File: src/rtl/rom_image_spi_writer.sv
// rom_image_spi_writer: writes each loader word to the SPI SRAM behind the Hack ROM
// as a single-word WRITE (02h, 24-bit byte address, 16-bit data) at auto-incrementing addresses.
module rom_image_spi_writer #(
   parameter int DATA_WIDTH = 16,
   parameter int ADDR_WIDTH = 15,
   parameter int SCK_DIV    = 2,
   parameter int CS_GAP     = 2
) (
   input  logic                  clk,
   input  logic                  reset,
   input  logic                  rom_loader_reset,
   input  logic                  rom_loader_load,
   input  logic [DATA_WIDTH-1:0] rom_loader_data,
   output logic                  rom_loader_load_received,
   output logic                  rom_loader_ack,
   output logic                  spi_cs_n,
   output logic                  spi_sck,
   output logic                  spi_mosi,
   output logic                  busy,
   output logic [ADDR_WIDTH-1:0] words_written
);
   localparam int CW = $clog2(2*SCK_DIV + CS_GAP + 1);
   localparam logic [CW-1:0] BIT_LAST = CW'(2*SCK_DIV - 1);
   localparam logic [CW-1:0] SCK_RISE = CW'(SCK_DIV - 1);
   localparam logic [CW-1:0] GAP_LAST = CW'(CS_GAP - 1);

   typedef enum logic [2:0] {IDLE, ACCEPT, SHIFT, CS_END, GAP, ACK} state_t;

   state_t                state_q;
   logic [47:0]           sr_q;
   logic [CW-1:0]         cnt_q;
   logic [5:0]            bit_q;
   logic [ADDR_WIDTH-1:0] addr_q;
   logic                  cs_n_q, sck_q, mosi_q, lr_q, ack_q;
   logic [47:0]           frame_d;

   // byte address is the word address shifted left, zero-extended to 24 bits
   assign frame_d = {8'h02, {(23-ADDR_WIDTH){1'b0}}, addr_q, 1'b0, rom_loader_data};

   always_ff @(posedge clk) begin
      if (reset || rom_loader_reset) begin
         state_q <= IDLE;
         addr_q  <= '0;
         cnt_q   <= '0;
         bit_q   <= '0;
         cs_n_q  <= 1'b1;
         sck_q   <= 1'b0;
         mosi_q  <= 1'b0;
         lr_q    <= 1'b0;
         ack_q   <= 1'b0;
      end else begin
         case (state_q)
            IDLE: if (rom_loader_load) begin
               sr_q    <= frame_d;
               mosi_q  <= frame_d[47];
               cs_n_q  <= 1'b0;
               sck_q   <= 1'b0;
               lr_q    <= 1'b1;
               state_q <= ACCEPT;
            end
            ACCEPT: begin
               lr_q    <= 1'b0;
               cnt_q   <= '0;
               bit_q   <= '0;
               state_q <= SHIFT;
            end
            SHIFT: if (cnt_q == BIT_LAST) begin
               cnt_q <= '0;
               sck_q <= 1'b0;
               if (bit_q == 6'd47) state_q <= CS_END;
               else begin
                  bit_q  <= bit_q + 1'b1;
                  sr_q   <= sr_q << 1;
                  mosi_q <= sr_q[46];
               end
            end else begin
               cnt_q <= cnt_q + 1'b1;
               sck_q <= cnt_q >= SCK_RISE;
            end
            CS_END: begin
               cs_n_q  <= 1'b1;
               mosi_q  <= 1'b0;
               cnt_q   <= '0;
               state_q <= GAP;
            end
            GAP: if (cnt_q == GAP_LAST) begin
               ack_q   <= 1'b1;
               addr_q  <= addr_q + 1'b1;
               state_q <= ACK;
            end else cnt_q <= cnt_q + 1'b1;
            ACK: begin
               ack_q   <= 1'b0;
               state_q <= IDLE;
            end
            default: state_q <= IDLE;
         endcase
      end
   end

   assign rom_loader_load_received = lr_q;
   assign rom_loader_ack           = ack_q;
   assign spi_cs_n                 = cs_n_q;
   assign spi_sck                  = sck_q;
   assign spi_mosi                 = mosi_q;
   assign busy                     = state_q != IDLE;
   assign words_written            = addr_q;
endmodule

File: config.mk
export PLATFORM = asap7
export DESIGN_NAME = rom_image_spi_writer
export DESIGN_NICKNAME = d
export VERILOG_FILES = /design/src/rtl/rom_image_spi_writer.sv
export SDC_FILE = /design/constraint.sdc
export NUM_CORES = 1
export LEC_CHECK = 0
export BUFFER_PORTS_ARGS = -buffer_cell BUFx3_ASAP7_75t_R
export CAP_MARGIN = 20
export CORE_MARGIN = 0.75
export CORE_UTILIZATION = 55
export CORNER = WC
export DETAILED_ROUTE_END_ITERATION = 10
export GPL_TIMING_DRIVEN = 0
export PLACE_DENSITY = 0.76
export SLEW_MARGIN = 20
export SYNTH_ARGS = -nofsm -noshare
export SYNTH_HDL_FRONTEND = slang
export SYNTH_SLANG_ARGS = --single-unit
export TNS_END_PERCENT = 5
File: constraint.sdc
# times in ps, capacitances in fF
create_clock -name clk -period 540 [get_ports clk]
set_clock_uncertainty 5 [all_clocks]
set_input_delay 108 -clock clk [delete_from_list [all_inputs] [get_ports clk]]
set_output_delay 108 -clock clk [all_outputs]
set_load 1 [all_outputs]
==> impl_results.md, run 1 <==
* Max Slew Vio Count at 0
* First element of the critical path: state_q[0]
* Register Area at approximately 23 um^2
* GRT Residual Overflow at 0
* Sw frac at between 20% and 30%
* Routed WL per cell at around 1.7 um
* Fillers at approximately 560
* Sink Count at roughly 80
* HPWL after DPL at 736 um
* Max Cap Violations at 0
* Skew-Pair Late Insertion Delay at between 90 and 100 ps
* Crit path DAT at about 370 ps
* Total wire length at 995 um
* Die Ht at ~12 um
* Mean Syn Cell Area at between 0.1 and 0.15 um^2
* Leakage power at around 0.91 uW
* Syn Inst Count at between 400 and 500
* Sw power at between 60 and 70 uW
* Multi-input gate area at around 30 um^2
* Main synth FF type: DFFHQNx1
* Initial Utilization at around 57%
* Clk pin slew, worst setup/hold paths at roughly 55 ps
* Clock Power Share at 25.9%
* HP Class: input port to flop
* Ports at just over 40
* Post-Syn Nets at between 400 and 500
* CTS tree: built
* Cell-internal power at ~190 uW
* Pwr dens at just under 4000 nW/um^2
* Asr flop ratio synth at 0%
* Non-Filler Instances at ~570
* Antenna-violating nets left at 0
* Core area at just over 100 um^2
* Reg2Reg Depth at 5
* Yosys cell types at 33
* CTS H-Tree Depth at 3
* Yosys warnings at 1
* WHS Endpoint: sr_q[0]
* R2R Path Start: state_q[2]
* Startpoint Class: flop
* Hold slack at 59.5 ps
* Final setup TNS at 0 ps
* Comb pwr share at a little under an eighth
* CP Capture Type: primary output
* Vias in the first global route at around 3900
* Root Driver: BUFx2
* FF+latch count, synth at slightly below 80
* Die Wd at about 12 um
* Max Fclk at slightly above 2 GHz
* Fraction of layout cells with a size suffix above 1 at between 30% and 40%
* Drt pass-1 iters at 4
* CP required at approximately 430 ps
* Mapped Area at slightly below 60 um^2
* Setup CP Type: flop to primary output
* First-pass GRT wire length at around 1.7 mm
* Via Count at 3952
* Sequential element share of the synthesized area at roughly 40%
* RSZ-0062 raised after global routing: false
* Fin crit share at about nine tenths
* Final setup fails at 0
* Min-Delay Path Depth at 3
* Crit Path Max Fanout at 10
* Post-CTS Hold Buffers at 0
* CTS resizes at 0
* Sequential share of power at between 60 and 70%
* Ant diodes at 0
* Worst-Margin Slew at between 90 and 100 ps
* NumNets Final at ~500
* Port Buffer Count at 40
* RD Place Congestion at 0.557
* Die area at around 140 um^2
* Largest net degree at the start of global routing at 12
* Post-CTS Repair Setup Buffers at 0
* Layout area overhead at 11.7%
* Endpoints failing hold at 0
* Site Rows at 37
* GRT Util Overall at a little under a tenth
* Via density at between 6 and 7
* End of the worst register-to-register path: words_written[11]
* Status: completed
* Max VDD drop at approximately 1900 uV
* CTS Buffer Depth at 2
* Dpl cells at ~560
* Initial drt markers at between 70 and 80
* DRC viols at 0
* Final worst path period need at 486 ps
* Worst hold start: rom_loader_data[0]
* Slew margin rel. at between 60% and 70%
* Num CTS Buffers at 9
* Worst R2R Setup Slack at 70 ps
[how the worst max path moves through the flow]
stage | end | slack (ps) | cells past startpoint
finish | busy | 54 | 4
global route | busy | 29 | 4
CTS | busy | 52 | 4
detailed placement | words_written[11] | 80 | 5
global placement | words_written[11] | 84 | 5
floorplan | sr_q[31] | 118 | 7
[power by group through the flow]
stage	registers (uW)	logic [uW]	clock network (uW)
after floorplan	161	23.9	0
after global placement	162	29.2	0
after detailed placement	162	29.6	0
after CTS	156	29.7	65.9
after global routing	157	31.2	69.9
final	156	29.6	64.7
[per-stage QoR]
stage | instance area [um^2] | utilization [%] | total power, uW | setup slack, ps
finish | 64.4 | 63.1 | 250 | 53.6
global placement | 63.3 | 62.1 | 191 | 83.9
floorplan | 57.6 | - | 185 | 118
CTS | 64.4 | 63.1 | 252 | 52.0
detailed placement | 63.3 | 62.1 | 192 | 80.3
global route | 64.4 | 63.1 | 258 | 29.2
[registers in the layout, indices dropped and copies added (netlist names)]
| register | flops |
|---|---|
| spi_sck | 1 |
| words_written | 15 |
| spi_cs_n | 1 |
| cnt_q | 3 |
| rom_loader_load_received | 1 |
| bit_q | 6 |
| spi_mosi | 1 |
| state_q | 3 |
| sr_q | 47 |
| rom_loader_ack | 1 |
[layer usage]
layer  up-vias  GRT usage (%)  part of all wire (%)  routed length (um)
M1        1627              -                     -                   -
M2        2128           21.7                    42                 415
M3         160           18.2                    49                 484
M4          37           2.43                   6.0                  60
M5           0           3.40                   3.5                  35
M6           0              0                     0                   0
M7           -              0                     0                   0
[critical path, cell delays in order (launching register included)]
cell	delay, ps
DFFHQNx1	124
BUFx2	69
AND3x1	43
INVx1	13
BUFx3	26
[kinds of logic after synthesis]
family                 after synthesis  synth area share [%]
flip-flops                          79                  40.0
AO/OA/AOI/OAI                      132                  24.6
AND/OR/NAND/NOR                    150                  24.9
buffers and inverters               77                  8.90
XOR/XNOR                             6                  1.67
[synthesized netlist by cell type (2+ instances only)]
library cell,instances,area share (%)
NOR2x1,11,1.7
OR2x2,20,3.0
OA21x2,19,3.4
AND4x1,19,3.4
INVx1,38,2.9
BUFx6f,2,0.51
AND2x2,26,3.9
AO21x1,49,7.4
OR4x1,5,0.89
BUFx3,8,1.2
OAI21x1,18,3.6
OR3x1,16,2.4
DFFHQNx1,79,40
AND3x1,22,3.3
XNOR2x2,5,1.4
AOI21x1,18,3.6
OAI22x1,15,3.8
AO32x1,5,1.0
OA211x2,6,1.2
AND5x1,3,0.61
BUFx2,26,3.3
NOR3x1,3,0.83
BUFx12f,2,0.91
NAND2x1,20,3.0
[cell type report]
class / instances / share of cell area, %
Clock inverter: 1 / 0.113
Buffer: 38 / 5.30
Clock buffer: 12 / 1.56
Timing Repair Buffer: 40 / 5.43
Tap cell: 74 / 3.35
Sequential cell: 79 / 35.8
Multi-Input combinational cell: 288 / 45.8
Inverter: 39 / 2.67
[cell usage in the layout (no fill, tap or decap)]
master,count
AND2x2,26
AND2x4,1
AND3x1,22
AND4x1,19
AND5x1,3
AND5x2,1
AO21x1,49
AO221x1,1
AO32x1,5
AOI21x1,18
BUFx10,1
BUFx12f,2
BUFx2,37
BUFx3,48
BUFx6f,2
DFFHQNx1,79
INVx1,38
INVx2,1
INVx3,1
NAND2x1,20
NAND2x2,1
NAND3x2,1
NOR2x1,11
NOR3x1,3
OA211x2,6
OA21x2,19
OA22x2,1
OAI21x1,18
OAI22x1,15
OR2x2,20
OR3x1,16
OR4x1,5
OR5x1,1
XNOR2x2,5
XOR2x2,1
Power figures use the tool's default switching activity.
==> run 2, diff against run 1 <==
CELL_PAD_IN_SITES_DETAIL_PLACEMENT = 0   (was not set)
CELL_PAD_IN_SITES_GLOBAL_PLACEMENT = 1   (was not set)
CORE_UTILIZATION = 47   (was 55)
PLACE_DENSITY = not set   (was 0.76)
PLACE_DENSITY_LB_ADDON = 0.1   (was not set)
==> run 2 against run 1 <==
Final area increased by 2.7%. Sequential power about the same. Core utilization decreased by 7.6 points. Largest cell class unchanged.
==> impl_results.md, run 2 (same netlist as run 1, synthesis figures left out) <==
* Status: completed
* Initial Utilization at 48.5% (-8.1 points)
* Hold slack at 66.1 ps (+6.62 ps)
* CTS resizes at 0 (unchanged)
* Crit Path Max Fanout at 10 (unchanged)
* Die Ht at 12.6 um (+7.1%)
* Port Buffer Count at 40 (unchanged)
* DRC viols at 0 (unchanged)
* CTS H-Tree Depth at 3 (unchanged)
* Leakage power at 0.947 uW (+3.9%)
* Max stage delay on crit path at 117 ps (-7 ps)
* Multi-input gate area at 29.5 um^2 (unchanged)
* Critical path, cell by cell: BUFx2 > AND3x1 > INVx1 > BUFx3
* Largest register FFs at 47 (unchanged)
* Crit path DAT at 368 ps (-5 ps)
* Worst Path Buf+Inv at 3 (unchanged)
* Most common cell after layout, fill and taps aside: DFFHQNx1
* GRT Util Overall at 8.10% (-1.2 points)
* Dpl cells at 564 (+1.1%)
* Fraction of layout cells with a size suffix above 1 at 35.4% (+0.39 points)
* RD Place Congestion at 0.529 (-5.0%)
* Clk pin slew, worst setup/hold paths at 38 ps (-16 ps)
* Final worst path period need at 481 ps (-5.26 ps)
* CP Capture Type: primary output
* Skew-Pair Late Insertion Delay at 94 ps (-3 ps)
* Post-CTS Repair Setup Buffers at 0 (unchanged)
* Non-Filler Instances at 580 (+1.6%)
* Max Fclk at 2.08 GHz (+1.1%)
* Most flop-heavy register: sr_q
* Slew margin rel. at 69.0% (-0.87 points)
* Largest net degree at the start of global routing at 14 (+2)
* Initial drt markers at 98 (+29%)
* Ant diodes at 0 (unchanged)
* Most frequent cells in the layout: 79 x DFFHQNx1, 49 x AO21x1, 48 x BUFx3
* NumNets Final at 515 (unchanged)
* Die area at 158 um^2 (+15%)
* Core area at 119 um^2 (+17%)
* First-pass GRT wire length at 1.69 mm (+0.48%)
* CP required at 427 ps (about the same)
* Num CTS Buffers at 9 (unchanged)
* Fillers at 654 (+18%)
* Util after Layout at 55.6% (-7.6 points)
* DR WL M3 at 474 um (-2.1%)
* Post-CTS Hold Buffers at 0 (unchanged)
* Top delay family on crit path: flip-flops
* Max Cap Violations at 0 (unchanged)
* Pre-CTS WS at 80.8 ps (+0.552 ps)
* RSZ-0062 raised after global routing: false
* Max VDD drop at 3590 uV (+91%)
* Fin crit share at 89.1% (-0.97 points)
* Routed WL per cell at 1.79 um (+2.7%)
* Antenna-violating nets left at 0 (unchanged)
* Via Count at 3987 (+0.89%)
* Via density at 6.87 (-0.68%)
* Final setup fails at 0 (unchanged)
* Drt pass-1 iters at 4 (unchanged)
* Layout area overhead at 14.7%
* Final setup TNS at 0 ps (unchanged)
* HPWL after DPL at 756 um (+2.7%)
* CTS tree: built
* Max Slew Vio Count at 0 (unchanged)
* Total wire length at 1.04 mm (+4.3%)
* Setup CP Type: flop to primary output
* CTS Buffer Depth at 2 (unchanged)
* Post-route setup slack at 58.8 ps (+5.26 ps)
* Startpoint Class: flop
* Die Wd at 12.6 um (+7.1%)
* Ports at 41 (unchanged)
* Crit-path slowest cell: DFFHQNx1
* Register Area at 23.0 um^2 (unchanged)
* Routed M2 length at 470 um (+13%)
* GRT Residual Overflow at 0 (unchanged)
* Root Driver: BUFx4
* Site Rows at 40 (+8.1%)
* Worst-Margin Slew at 99.1 ps (+2.78 ps)
* HP Class: input port to flop
* Pwr dens at 4670 nW/um^2 (+20%)
* Sink Count at 79 (unchanged)
* Endpoints failing hold at 0 (unchanged)
* Vias in the first global route at 3677 (-5.1%)
* M4 wire length at 58 um (-3.3%)
-- run 2: final timing paths --
check	start	to	slack (ps)	depth (start not counted)
worst max-delay path	state_q[2]	busy	59	4
worst min-delay path	rom_loader_data[0]	sr_q[0]	66	3
worst max register to register	state_q[2]	sr_q[25]	72	7
worst min register to register	sr_q[41]	sr_q[42]	70	1
-- run 2: layout make-up --
class	count	area share, %
Inverter	39	2.60
Clock inverter	1	0.110
Timing Repair Buffer	40	5.29
Clock buffer	15	3.90
Multi-Input combinational cell	288	44.6
Sequential cell	79	34.8
Buffer	38	5.16
Tap cell	80	3.53
-- run 2: through the flow --
| step | power [uW] | instance area, um^2 |
|---|---|---|
| after floorplan | 185 | 57.6 |
| after global placement | 191 | 63.5 |
| after detailed placement | 192 | 63.5 |
| after CTS | 312 | 66.1 |
| after global routing | 318 | 66.1 |
| final | 309 | 66.1 |
-- run 2: worst reg2reg max path: cells and delay by family, from the launching register on --
kind            cells  stage delay (ps)
simple gates        1               65
flops               1              117
compound gates      3              111
buf+inv             3              147
-- run 2: per-layer routing --
layer | track usage, % | vias to the layer above | part of all wire, %
M7 | 0 | - | 0
M6 | 0 | 0 | 0
M5 | 3.04 | 0 | 3.3
M4 | 2.25 | 37 | 5.6
M3 | 14.5 | 159 | 46
M2 | 20.0 | 2160 | 45
M1 | - | 1631 | -
-- run 2: power breakdown --
| group | leakage [uW] | switching, uW | internal [uW] |
|---|---|---|---|
| registers | 0.212 | 5.84 | 150 |
| clock network | 0.0513 | 47.9 | 75.4 |
| logic | 0.683 | 13.7 | 15.2 |
| total | 0.947 | 67.4 | 241 |
